## config.mk

```make
export PLATFORM = ihp-sg13g2
export DESIGN_NAME = serial_add_ctrl
export DESIGN_NICKNAME = d
export VERILOG_FILES = /design/src/rtl/alu_pkg.sv /design/src/rtl/serial_add_ctrl_add1.sv /design/src/rtl/serial_add_ctrl.sv
export SDC_FILE = /design/constraint.sdc
export NUM_CORES = 1
export LEC_CHECK = 0
export BUFFER_PORTS_ARGS = -buffer_cell sg13g2_buf_2
export CORE_MARGIN = 35
export CORE_UTILIZATION = 48
export DETAILED_ROUTE_END_ITERATION = 10
export GPL_TIMING_DRIVEN = 1
export PLACE_DENSITY = 0.71
export SYNTH_ARGS = -nofsm -noshare
export SYNTH_HDL_FRONTEND = slang
export SYNTH_SLANG_ARGS = --single-unit
```

## constraint.sdc

```tcl
create_clock -name clk -period 0.99 [get_ports clk]
set_input_delay 0.1485 -clock clk [delete_from_list [all_inputs] [get_ports clk]]
set_output_delay 0.1485 -clock clk [all_outputs]
set_load 0.005 [all_outputs]
```

## src/rtl/alu_pkg.sv

```systemverilog
// ---------------------------------------------------------------------------
// alu_pkg
// Shared definitions for the bit-serial arithmetic unit.
//   state_e   : sequencer state encoding (IDLE / RUN / DONE, 2 bits)
//   cnt_width : width of the bit counter for a given operand width
// ---------------------------------------------------------------------------
package alu_pkg;

  typedef enum logic [1:0] {
    ST_IDLE = 2'd0,
    ST_RUN  = 2'd1,
    ST_DONE = 2'd2
  } state_e;

  // Counter must index bits 0..w-1; never narrower than one bit.
  function automatic int cnt_width(input int w);
    if (w <= 2) begin
      return 1;
    end else begin
      return $clog2(w);
    end
  endfunction

endpackage

```

## src/rtl/serial_add_ctrl_add1.sv

```systemverilog
// ---------------------------------------------------------------------------
// add1
// One-bit full adder cell, the only arithmetic element of the serial unit.
//   a_i, b_i : addend bits
//   ci_i     : carry in
//   s_o      : sum bit
//   co_o     : carry out
// ---------------------------------------------------------------------------
module add1 (
  input  logic a_i,
  input  logic b_i,
  input  logic ci_i,
  output logic s_o,
  output logic co_o
);

  assign s_o  = a_i ^ b_i ^ ci_i;
  assign co_o = (a_i & b_i) | (a_i & ci_i) | (b_i & ci_i);

endmodule

```

## src/rtl/serial_add_ctrl.sv

```systemverilog
// ---------------------------------------------------------------------------
// serial_add_ctrl
// Bit-serial add/subtract sequencer. Operands are latched on an accepted
// start, streamed LSB-first through a single add1 cell with a registered
// carry, and the result is returned with carry/overflow/zero flags and a
// one-cycle done pulse. One operation takes WIDTH+2 cycles.
//   clk        : clock, all state on rising edge
//   rst_n      : synchronous active-low reset
//   start      : request, accepted only while ready=1
//   sub        : 0 = a+b, 1 = a-b (sampled with start)
//   a, b       : operands (sampled with start)
//   ready      : high in IDLE only
//   done       : one-cycle pulse, result and flags valid
//   result     : sum/difference, held until the next accepted start
//   carry_out  : carry from the MSB (subtract: 1 = no borrow)
//   overflow   : signed two's-complement overflow
//   zero       : result == 0
// ---------------------------------------------------------------------------
module serial_add_ctrl
  import alu_pkg::*;
#(
  parameter int WIDTH = 4
) (
  input  logic             clk,
  input  logic             rst_n,
  input  logic             start,
  input  logic             sub,
  input  logic [WIDTH-1:0] a,
  input  logic [WIDTH-1:0] b,
  output logic             ready,
  output logic             done,
  output logic [WIDTH-1:0] result,
  output logic             carry_out,
  output logic             overflow,
  output logic             zero
);

  localparam int            CW       = cnt_width(WIDTH);
  localparam logic [CW-1:0] CNT_LAST = CW'(WIDTH - 1);

  state_e           st_q,  st_d;
  logic [CW-1:0]    cnt_q, cnt_d;
  logic [WIDTH-1:0] opa_q, opa_d;
  logic [WIDTH-1:0] opb_q, opb_d;
  logic [WIDTH-1:0] res_q, res_d;
  logic             cy_q,  cy_d;
  logic             co_q,  co_d;
  logic             ov_q,  ov_d;
  logic             z_q,   z_d;

  logic             sum_s;
  logic             cout_s;
  logic [WIDTH-1:0] res_shift_s;

  add1 u_add1 (
    .a_i  (opa_q[0]),
    .b_i  (opb_q[0]),
    .ci_i (cy_q),
    .s_o  (sum_s),
    .co_o (cout_s)
  );

  // New sum bit enters at the MSB; after WIDTH shifts bit 0 sits in result[0].
  assign res_shift_s = {sum_s, res_q[WIDTH-1:1]};

  // Next-state, datapath shift and flag capture.
  always_comb begin
    st_d  = st_q;
    cnt_d = cnt_q;
    opa_d = opa_q;
    opb_d = opb_q;
    res_d = res_q;
    cy_d  = cy_q;
    co_d  = co_q;
    ov_d  = ov_q;
    z_d   = z_q;
    case (st_q)
      ST_IDLE: begin
        if (start) begin
          // Subtraction as a + ~b + 1: invert b and seed the carry with 1.
          opa_d = a;
          opb_d = sub ? ~b : b;
          cy_d  = sub;
          cnt_d = {CW{1'b0}};
          res_d = {WIDTH{1'b0}};
          co_d  = 1'b0;
          ov_d  = 1'b0;
          z_d   = 1'b0;
          st_d  = ST_RUN;
        end else begin
          st_d  = ST_IDLE;
        end
      end
      ST_RUN: begin
        opa_d = {1'b0, opa_q[WIDTH-1:1]};
        opb_d = {1'b0, opb_q[WIDTH-1:1]};
        res_d = res_shift_s;
        cy_d  = cout_s;
        if (cnt_q == CNT_LAST) begin
          // cy_q is the carry into the MSB at this bit.
          ov_d = cy_q ^ cout_s;
          co_d = cout_s;
          z_d  = (res_shift_s == {WIDTH{1'b0}});
          st_d = ST_DONE;
        end else begin
          cnt_d = cnt_q + CW'(1);
        end
      end
      ST_DONE: begin
        st_d = ST_IDLE;
      end
      default: begin
        st_d = ST_IDLE;
      end
    endcase
  end

  // State and datapath registers with synchronous reset.
  always_ff @(posedge clk) begin
    if (!rst_n) begin
      st_q  <= ST_IDLE;
      cnt_q <= {CW{1'b0}};
      opa_q <= {WIDTH{1'b0}};
      opb_q <= {WIDTH{1'b0}};
      res_q <= {WIDTH{1'b0}};
      cy_q  <= 1'b0;
      co_q  <= 1'b0;
      ov_q  <= 1'b0;
      z_q   <= 1'b0;
    end else begin
      st_q  <= st_d;
      cnt_q <= cnt_d;
      opa_q <= opa_d;
      opb_q <= opb_d;
      res_q <= res_d;
      cy_q  <= cy_d;
      co_q  <= co_d;
      ov_q  <= ov_d;
      z_q   <= z_d;
    end
  end

  assign ready     = (st_q == ST_IDLE);
  assign done      = (st_q == ST_DONE);
  assign result    = res_q;
  assign carry_out = co_q;
  assign overflow  = ov_q;
  assign zero      = z_q;

endmodule

```

* Word level (Yosys, flattened, before mapping) *
Cells that the tools add are included.
W data, S select, Z words.

word-level totals
  register bits = 20
  bits in latches = 0
  bits in writable memories = 0
  ROM bits = 0
  input bits = 12
  output and inout port bits = 9
  word-level logic and storage cells = 53
  memories kept = 0

cells by class
  add/sub/neg operators = 1
  multipliers = 0
  divide/modulo/power cells = 0
  magnitude comparators = 0
  equality and inequality tests = 6
  shifts and indexed selects = 0
  muxes and demuxes = 22
  bitwise gates (word level) = 9
  reductions and logical operators = 6

operator list
  cell                   count
  $pmux W4 S2            3
  $mux W4                4
  $pmux W1 S2            4
  $pmux W2 S2            2
  $mux W1                6
  $mux W2                3
  $ne A2 B2 Y1 const B   3
  $reduce_and A3 Y1      2
  $eq A2 B2 Y1 const B   2
  $logic_not A4 Y1       1
  $not A4 Y4             1
  $and A1 B1 Y1          3
  $xor A1 B1 Y1          3
  $add A2 B1 Y2 const B  1
  $eq A2 B1 Y1 const B   1
  $logic_not A2 Y1       1
  $or A1 B1 Y1           2
  $reduce_and A2 Y1      1
  $reduce_bool A2 Y1     1

* Longest topological paths before layout *
Gate-level depths: netlist (run 1).

  depth in word-level cells = 6
  depth in mapped cells = 6
  gate-level depth less buffers = 4

* Hierarchy *
From an unflattened synthesis (run 1), not the netlist that was laid out.

unflattened totals
  cells, all modules = 120
  area, all modules = 1,959.5 µm²

modules (own cells, without submodules)
  module           instances  cells each  area each (µm²)  sequential area each (µm²)
  serial_add_ctrl  1          115         1,906.9          979.8
  add1             1          5           52.6             0.0

* Worst setup path before layout (run 1) *
OpenSTA, ideal clock, no wires.

  kind = flip-flop to flip-flop
  start = reg st_q[0]
  end = reg z_q, in the netlist zero
  library setup time = 129 ps
  arrival time = 596 ps
  required time = 861 ps
  setup slack = 265 ps
  stages on the path, launching flop included = 6
  path buffers = 1
  period minus slack after synthesis = 725 ps
  path through = dfrbpq_1 buf_8 and3_2 o21ai_1 nand3_1 o21ai_1

on the way
  cells in the longest elaborated chain, start to end = 3
  elaborated cells on any way between the ends = 7
  classes of those cells = eq/ne: 3; mux: 1; reduce/logical: 3

ends and longest elaborated chain
  what                                                                 RTL line                RTL
  start, declared                                                      serial_add_ctrl.sv:41   state_e st_q, st_d;
  start signal, assigned                                               serial_add_ctrl.sv:131  st_q <= st_d;
  $eq A2 B1 Y1 or $logic_not A2 Y1 (tied branches)                     serial_add_ctrl.sv:77   case (st_q)
  $ne A2 B2 Y1 (no source line) or $reduce_bool A2 Y1 (tied branches)  -
  $reduce_and A3 Y1 (no source line)                                   -
  end signal, assigned                                                 serial_add_ctrl.sv:139  z_q <= z_d;
  end, declared                                                        serial_add_ctrl.sv:49   logic z_q, z_d;

Several ways; a longest one is shown, not always the timed one.
A chain may end at the register's enable or synchronous reset.

* Final worst setup path (run 1) *
  start = reg st_q[0]
  end = out done

on the way
  cells in the longest elaborated chain, start to end = 1

ends and longest elaborated chain
  what           RTL line                RTL
  $eq A2 B2 Y1   serial_add_ctrl.sv:144  assign done = (st_q == ST_DONE);
  end, declared  serial_add_ctrl.sv:31   output logic done,

Every way passes these cells.

==> reports/qor.csv, run 1 <==
stage,metric,value,unit
global_routing,Congestion Overflow GR,0,
timing,final worst slack,0.106,ns
clocking,CTS root buffer,buf_2,
timing,Tmin final,0.884,ns
cells_and_area,area grow syn2layout,16.8,%
worst_setup_path,Worst setup EP type,output pin,
clocking,CTS tree,built,
clocking,clock buffer depth,2,
cells_and_area,area occupied by multi-input gates,798,um2
global_routing,largest net degree at the start of global routing,9,
global_routing,overall global routing resource usage,0.0291,
route,routed wl Metal4,92,um
yosys,largest family of logic cells by synthesized area,simple AND/OR/NAND/NOR gates,
cells_and_area,Fill cells,215,
cells_and_area,Seq. cell area,982,um2
floorplan,die area,17900,um2
power_and_ir_drop,"IR drop worst, VDD",4980,uV
global_routing,first-pass GRT wire length,5700,um
power_and_ir_drop,Pwr Total,1570,uW
place,HPWL after detailed placement,3050,um
timing,setup violators final,0,
timing,crit share post-route,0.893,
yosys,register bit count reported by yosys,20,
route,drc violations,0,
cells_and_area,layout cell share with drive strength beyond 1,0.209,
place,GP Congestion,0.483,
cells_and_area,nets@finish,177,
timing,Total Neg Setup Slack,0,ns
yosys,Cells after Synth,117,
route,Metal2 WL,1940,um
global_routing,vias in the first global route,883,
clocking,Post-CTS Setup Bufs,0,
floorplan,Die X,134,um
timing,f_max,1130,MHz
worst_setup_path,CP arrival,0.74,ns
route,DR vias,900,
clocking,Clock Latency Late Sink,0.19,ns
timing,Slew @ Worst Pin,0.197,ns
route,Metal3 WL post-DR,1660,um
clocking,CTS HTree Levels,2,
timing,RSZ-0062 raised after global routing,false,
floorplan,Core Region,3830,um2
yosys,post-synthesis xor/xnor area fraction,0.0448,
floorplan,n_taps,0,
floorplan,I/O Pins,21,
yosys,post-synthesis compound-gate area fraction,0.178,
worst_setup_path,Required @ worst endpoint,0.84,ns
status,status,finished clean,
yosys,fraction of the yosys area taken by sequential cells,0.504,
yosys,Avg Synthesized Cell Area,16.6,um2
power_and_ir_drop,Power Dens Cells,690,nW/um2
route,Vias/cell,5.52,
worst_setup_path,CP Class,reg -> out,
yosys,"Top FF cell, synth",dfrbpq_1,
timing,max-fanout violation count,0,
clocking,hold_buf cts,0,
timing,Clock Skew,0.00960,ns
place,dpl ws,0.0868,ns
yosys,synthesized area,1940,um2
cells_and_area,n_diodes,0,
floorplan,num rows,16,
yosys,mux contribution to synthesized area,0,
timing,fin. max-slew vios,0,
route,DRT iter0 DRCs,61,
power_and_ir_drop,leak pwr,0.106,uW
clocking,Clock Sinks,20,
hold_path,worst min path class,in -> reg,
route,total wire length,3700,um
route,top routing layer used,Metal4,
route,Pre-antenna DRT Iters,4,
timing,max_slew headroom,0.921,
floorplan,Die Y,134,um
place,IO Port Bufs,20,
worst_setup_path,"critical path fanouts, max",8,
timing,final hold vios,0,
global_routing,initial antenna violation count,0,
route,drt wl/cell,22.7,um
worst_setup_path,Startpoint Class,flop,
yosys,simple-gate share of the synthesized area,0.188,
route,Routed Antenna Nets,0,
clocking,number of buffers created by CTS,5,
yosys,yosys warns,1,
yosys,post-synth cell types,28,
clocking,Clock transition at path regs,0.06,ns
flow_run,Max Cap Viol,0,
floorplan,Initial Utilization,0.507,
## metal layers
layer | vias up | track usage
Metal5 | - | 0
Metal1 | 492 | -
Metal2 | 388 | 0.0709
Metal4 | 0 | 0
Metal3 | 20 | 0.0479
## cell usage after synthesis (all sizes together) (3+ instances only)
master	instances	area [um2]
a22oi	8	86.8
and2	3	27.2
o21ai	15	136
dfrbpq	20	980
nor2b	5	49.0
nor2	14	105
a221oi	6	87.1
inv	9	56.2
xnor2	5	72.6
a21oi	4	36.3
nor3	5	45.4
buf	6	102
nand2b	5	50.8
nand2	6	43.5
## logic make-up after synthesis
kind of cell / count (synthesis)
AND/OR/NAND/NOR: 42
other: 1
flip-flops: 20
buffers and inverters: 15
AO/OA/AOI/OAI: 33
XOR/XNOR: 6
## cell type report
class	count	share of cell area
clock buffer	5	0.0200
inverter	9	0.0248
multi-input combinational	81	0.352
sequential	20	0.432
tie	20	0.0639
timing repair buffer	28	0.107
## worst paths after layout
kind	from	to	slack (ns)	cells after the start
hold reg to reg	overflow$_SDFFE_PN0P_	overflow$_SDFFE_PN0P_	0.31	2
setup / recovery	st_q[0]$_SDFFE_PN0P_	done	0.11	3
hold / removal	rst_n	result[1]$_SDFFE_PN0P_	0.13	3
setup reg to reg	st_q[0]$_SDFFE_PN0P_	zero$_SDFFE_PN0P_	0.12	4
## worst max-delay path: stages, from the launching register on
cell and delay [ns]:
dfrbpq_1 0.27, buf_2 0.15, nor2_1 0.05, buf_2 0.08
## power by group
part	switching, uW	internal [uW]
clock	158	100
sequential	24.2	1130
combinational	84.2	66.2
total	267	1300
## cells in the final DEF, fill, tap and decap left out
cell type and count:
xor2_1 1, a21oi_1 4, nor2_1 13, nand2b_1 4, tiehi 20, a22oi_1 8
nand3_1 1, buf_2 27, nand2_1 6, inv_2 1, a221oi_1 6, dfrbpq_2 1
nor4_1 1, inv_1 7, nand4_1 1, and3_2 1, buf_1 6, and2_1 3
nor2b_1 4, nand2b_2 1, nor2b_2 1, nor3_1 5, o21ai_1 15, xnor2_1 5
nor2_2 1, dfrbpq_1 19, inv_4 1
## state kept, by name (all words and copies together) (netlist names)
name and count:
opa_q 4, opb_q 4, result 4, cnt_q 2, st_q 2, carry_out 1, cy_q 1, overflow 1
zero 1
## timing repair
action	CTS	global route
resized for setup	1	2
setup endpoints to repair	1	2
gates cloned	0	0
hold endpoints to repair	0	0
## stage by stage
stage	instance area [um2]	utilization	instances	hold WS, ns
2_1_floorplan	2080	-	136	0.274
3_3_place_gp	2220	0.579	158	0.284
3_5_place_dp	2220	0.579	158	0.296
4_1_cts	2270	0.591	163	0.132
5_1_grt	2270	0.592	163	0.124
6_report	2270	0.592	163	0.134
Power figures use the tool's default switching activity.
==> inputs of run 2 (changes only) <==
--- a/config.mk
+++ b/config.mk
@@ -6,11 +6,11 @@
 export NUM_CORES = 1
 export LEC_CHECK = 0
 export BUFFER_PORTS_ARGS = -buffer_cell sg13g2_buf_2
-export CORE_MARGIN = 35
-export CORE_UTILIZATION = 48
+export CORE_AREA = 35 35 98 101
 export DETAILED_ROUTE_END_ITERATION = 10
+export DIE_AREA = 0 0 133 136
 export GPL_TIMING_DRIVEN = 1
-export PLACE_DENSITY = 0.71
+export PLACE_DENSITY = 0.74
 export SYNTH_ARGS = -nofsm -noshare
 export SYNTH_HDL_FRONTEND = slang
 export SYNTH_SLANG_ARGS = --single-unit
==> run 2 against run 1 <==
  * Sequential cell count stayed put
  * Worst setup slack worse by 0.016 ns
  * Clock skew is 0.0031 ns lower
  * First-iteration DRC count is 43% lower
  * Critical path depth is 2 higher
  * Cell area is 0.40% higher
  * Critical path type is now reg -> reg
  * Highest routed layer unchanged
==> reports/qor.csv, run 2 (same netlist as run 1, synthesis figures left out) <==
stage,metric,value,unit
status,status,finished clean,
cells_and_area,most frequent cells in the layout,"buf_2 (26), tiehi (20), dfrbpq_1 (18)",
place,GP Congestion,0.468,
floorplan,Die Y,136,um
route,Routed Antenna Nets,0,
global_routing,first-pass GRT wire length,5680,um
timing,Slew @ Worst Pin,0.272,ns
route,routed wl Metal4,29,um
floorplan,num rows,16,
worst_setup_path,Required @ worst endpoint,1.06,ns
worst_setup_path,CP Class,reg -> reg,
hold_path,worst min path class,in -> reg,
timing,f_max,1110,MHz
floorplan,Core Region,3800,um2
timing,setup violators final,0,
clocking,CTS tree,built,
floorplan,I/O Pins,21,
cells_and_area,Seq. cell area,983,um2
clocking,Clock Latency Late Sink,0.20,ns
route,total wire length,3670,um
place,HPWL after detailed placement,3010,um
place,placed cell areas,2240,um2
global_routing,overall global routing resource usage,0.0290,
clocking,Post-CTS Setup Bufs,0,
floorplan,n_taps,0,
floorplan,Initial Utilization,0.511,
route,Pre-antenna DRT Iters,4,
cells_and_area,nets@finish,176,
cells_and_area,n_diodes,0,
clocking,Clock transition at path regs,0.06,ns
power_and_ir_drop,"IR drop worst, VDD",4990,uV
cells_and_area,Final Cell Area,2280,um2
worst_setup_path,Startpoint Class,flop,
worst_setup_path,R2R Setup Slk,0.09,ns
timing,final hold vios,0,
worst_setup_path,CP arrival,0.97,ns
global_routing,largest net degree at the start of global routing,9,
timing,RSZ-0062 raised after global routing,false,
timing,fin. max-slew vios,0,
flow_run,Max Cap Viol,0,
cells_and_area,"commonest non-fill, non-tap cell in the layout",buf_2,
timing,max_slew headroom,0.892,
route,DRT iter0 DRCs,35,
route,Metal2 WL,2180,um
floorplan,die area,18100,um2
cells_and_area,area grow syn2layout,17.3,%
worst_setup_path,Worst setup EP type,flop,
clocking,number of buffers created by CTS,5,
timing,Total Neg Setup Slack,0,ns
route,Vias/cell,5.45,
global_routing,vias in the first global route,934,
timing,Clock Skew,0.00654,ns
route,drt wl/cell,22.7,um
route,DR vias,883,
cells_and_area,Fill cells,216,
global_routing,Congestion Overflow GR,0,
timing,crit share post-route,0.909,
floorplan,Die X,133,um
worst_setup_path,"critical path fanouts, max",7,
power_and_ir_drop,Power Dens Cells,695,nW/um2
clocking,CTS root buffer,buf_2,
cells_and_area,area occupied by multi-input gates,798,um2
route,drc violations,0,
clocking,clock buffer depth,2,
power_and_ir_drop,leak pwr,0.104,uW
cells_and_area,layout cell share with drive strength beyond 1,0.216,
timing,max-fanout violation count,0,
clocking,Clock Sinks,20,
timing,Tmin final,0.900,ns
place,IO Port Bufs,20,
route,Metal3 WL post-DR,1460,um
clocking,CTS HTree Levels,2,
global_routing,initial antenna violation count,0,
[run 2: critical path, stage by stage (launching register included)]
cell      delay [ns]
dfrbpq_2        0.23
buf_1           0.16
nor2b_1         0.06
o21ai_1         0.16
nand3_1         0.12
o21ai_1         0.05
[run 2: report_power, final]
group	switching (uW)	internal (uW)
Clock	168	100
Sequential	23.5	1130
Combinational	87.3	69.2
[run 2: cell type report]
class	count	area share
Tie cell	20	0.0637
Multi-Input combinational cell	81	0.350
Inverter	9	0.0247
Clock buffer	5	0.0199
Timing Repair Buffer	27	0.110
Sequential cell	20	0.432
[run 2: stage by stage]
step | total power, uW | hold slack [ns] | cells | setup WS, ns | util
finish | 1580 | 0.130 | 162 | 0.0896 | 0.599
global route | 1630 | 0.121 | 162 | 0.0147 | 0.599
CTS | 1590 | 0.132 | 163 | 0.0374 | 0.601
detailed placement | 1330 | 0.298 | 158 | 0.105 | 0.588
global placement | 1330 | 0.289 | 158 | 0.0958 | 0.588
floorplan | 1280 | 0.274 | 136 | 0.265 | -
[run 2: final timing paths]
check / startpoint / end / cells past startpoint
setup reg to reg: st_q[0]$_SDFFE_PN0P_ / zero$_SDFFE_PN0P_ / 5
setup / recovery: st_q[0]$_SDFFE_PN0P_ / zero$_SDFFE_PN0P_ / 5
hold / removal: rst_n / result[2]$_SDFFE_PN0P_ / 3
hold reg to reg: zero$_SDFFE_PN0P_ / zero$_SDFFE_PN0P_ / 2
[run 2: repair_timing]
action	4_1_cts	5_1_grt
hold buffers	0	0
setup endpoints to repair	1	1
pin swaps	0	0
gates resized for setup	2	1
[run 2: metal layers]
metal   part of all wire  track usage
Metal2              0.59       0.0768
Metal3              0.40       0.0432
Metal4            0.0079            0
Metal5                 0            0
==> inputs of run 3 (changes only) <==
--- a/config.mk
+++ b/config.mk
@@ -13,4 +13,5 @@
 export PLACE_DENSITY = 0.74
 export SYNTH_ARGS = -nofsm -noshare
 export SYNTH_HDL_FRONTEND = slang
+export SYNTH_HIERARCHICAL = 1
 export SYNTH_SLANG_ARGS = --single-unit
==> run 3 against run 2 <==
  * Sequential power about the same
  * Clock power decreased by 3%
  * Largest power group unchanged
  * Combinational power hardly changed
  * Register-to-register slack got worse by 0.02 ns
  * Highest routed layer unchanged
  * Critical path depth stayed put
  * Sequential share of layout area fell by 1.2 points
==> reports/qor.csv, run 3 <==
stage,metric,value,unit
status,status,finished clean,
timing,final hold vios,0,
timing,fin. max-slew vios,0,
route,Pre-antenna DRT Iters,4,
worst_setup_path,Startpoint Class,flop,
cells_and_area,Final Cell Area,2350,um2
timing,Slew @ Worst Pin,0.204,ns
worst_setup_path,CP arrival,0.98,ns
yosys,post-synth cell types,25,
worst_setup_path,Worst setup EP type,flop,
yosys,register bit count reported by yosys,20,
cells_and_area,most frequent cells in the layout,"buf_2 (26), o21ai_1 (21), tiehi (20)",
yosys,yosys warns,4,
timing,max_slew headroom,0.919,
floorplan,Die Y,136,um
global_routing,Congestion Overflow GR,0,
cells_and_area,layout cell share with drive strength beyond 1,0.179,
clocking,clock buffer depth,2,
timing,Total Neg Setup Slack,0,ns
worst_setup_path,Max stage delay on crit path,0.23,ns
timing,Clock Skew,0.00661,ns
yosys,Synth top cells by count,"o21ai_1 (21), dfrbpq_1 (20), nand2_1 (12), inv_1 (10)",
cells_and_area,area grow syn2layout,19.9,%
timing,crit share post-route,0.931,
floorplan,num rows,16,
global_routing,first-pass GRT wire length,6000,um
clocking,CTS HTree Levels,2,
clocking,number of buffers created by CTS,5,
cells_and_area,"commonest non-fill, non-tap cell in the layout",buf_2,
worst_setup_path,Worst path slowest cell,dfrbpq_1,
hold_path,worst min path class,in -> reg,
global_routing,overall global routing resource usage,0.0297,
floorplan,n_taps,0,
floorplan,Initial Utilization,0.515,
worst_setup_path,CP Class,reg -> reg,
route,DR vias,941,
yosys,fraction of the yosys area taken by sequential cells,0.500,
yosys,post-synth top area share,0.500,
yosys,Yosys top cell by area,dfrbpq_1,
route,drc violations,0,
yosys,top-count cell post-synth,o21ai_1,
global_routing,largest net degree at the start of global routing,9,
timing,max-fanout violation count,0,
yosys,Area contributors post-synth,"dfrbpq_1 (50%), o21ai_1 (9.7%), a221oi_1 (5.9%)",
route,total wire length,3850,um
route,DRT iter0 DRCs,37,
floorplan,I/O Pins,21,
cells_and_area,n_diodes,0,
yosys,Cells after Synth,120,
place,IO Port Bufs,20,
floorplan,Core Region,3800,um2
place,GP Congestion,0.483,
timing,f_max,1090,MHz
cells_and_area,nets@finish,187,
yosys,Avg Synthesized Cell Area,16.3,um2
yosys,synthesized area,1960,um2
timing,RSZ-0062 raised after global routing,false,
worst_setup_path,"critical path fanouts, max",4,
worst_setup_path,worst-path cell chain,"a21oi_1, nor2_1, xor2_1, nand4_1, o21ai_1",
clocking,CTS root buffer,buf_2,
clocking,Clock transition at path regs,0.05,ns
clocking,CTS tree,built,
clocking,Clock Sinks,20,
power_and_ir_drop,Power Dens Cells,671,nW/um2
global_routing,vias in the first global route,946,
power_and_ir_drop,leak pwr,0.100,uW
yosys,"Top FF cell, synth",dfrbpq_1,
place,placed cell areas,2280,um2
timing,Tmin final,0.921,ns
timing,setup violators final,0,
worst_setup_path,crit-path leading delay family,simple AND/OR/NAND/NOR gates,
place,HPWL after detailed placement,3140,um
clocking,Clock Latency Late Sink,0.19,ns
floorplan,die area,18100,um2
cells_and_area,post-layout util,0.618,
flow_run,Max Cap Viol,0,
power_and_ir_drop,"IR drop worst, VDD",4640,uV
route,Routed Antenna Nets,0,
global_routing,initial antenna violation count,0,
worst_setup_path,Required @ worst endpoint,1.05,ns
worst_setup_path,CP Buf/Inv Count,0,
floorplan,Die X,133,um
route,drt wl/cell,22.2,um
route,Vias/cell,5.44,
clocking,hold_buf cts,0,
-- run 3: cell count changes in the layout (fill, tap and decap cells not counted), moves of 2 or more --
cell,change
and2_1,-2
nand2_1,+6
or2_1,+2
inv_1,+3
nand2b_1,+2
nand4_1,+2
nor2_1,-5
nor3_1,-5
a22oi_1,-7
a221oi_1,+2
nor2b_1,-2
a21oi_1,+4
o21ai_1,+6
buf_1,+7
-- run 3: path summary, 6_finish.rpt --
check | end | slack [ns] | cells past startpoint | start
worst max-delay path | overflow$_SDFFE_PN0P_ | 0.07 | 5 | opb_q[0]$_SDFFE_PN0P_
worst min-delay path | carry_out$_SDFFE_PN0P_ | 0.15 | 3 | rst_n
worst max register to register | overflow$_SDFFE_PN0P_ | 0.07 | 5 | opb_q[0]$_SDFFE_PN0P_
worst min register to register | carry_out$_SDFFE_PN0P_ | 0.30 | 2 | carry_out$_SDFFE_PN0P_
-- run 3: final cells by class --
class,count,area [um2]
tie,20,145
sequential,20,985
multi-input combinational,84,824
fill,212,1450
inverter,11,72.6
timing repair buffer,33,278
clock buffer,5,45.4
-- run 3: tightest hold or removal path: cells and delay by family --
family	cells	cell delay, ns
AOI/OAI and AO/OA	1	0.04
buffers and inverters	1	0.07
and+or+nand+nor	1	0.05
-- run 3: metal layers --
metal	vias to the layer above	share of wire	routed length, um	global-route usage
Metal5	-	0	0	0
Metal4	0	0.014	55	0
Metal3	12	0.41	1580	0.0448
Metal2	411	0.58	2220	0.0781
Metal1	518	-	-	-
-- run 3: repair_timing --
item,CTS,global route
endpoints found under the setup margin,1,3
gates resized for setup,1,2
setup buffers,0,2
-- run 3: logic make-up (layout without fill, tap and decap cells) --
logic type	count (synthesis)	in the layout	share of synthesized area
and+or+nand+nor	39	39	0.169
AOI/OAI and AO/OA	38	38	0.199
DFF	20	20	0.500
buffers and inverters	15	49	0.0759
xor gates and xnor gates	7	7	0.0519
other	1	20	0.00370
-- run 3: power breakdown --
group          internal (uW)  switching, uW  total, uW
combinational           67.9           87.6        156
clock                    100            161        261
sequential              1140           23.7       1160
-- run 3: per-stage QoR --
stage	std cells	hold slack, ns	power, uW	worst slack, ns
5_1_grt	173	0.150	1630	0.00253
4_1_cts	171	0.147	1580	0.0266
3_5_place_dp	166	0.289	1330	0.0537
3_3_place_gp	166	0.285	1320	0.116
2_1_floorplan	139	0.257	1270	0.151
6_report	173	0.150	1580	0.0687
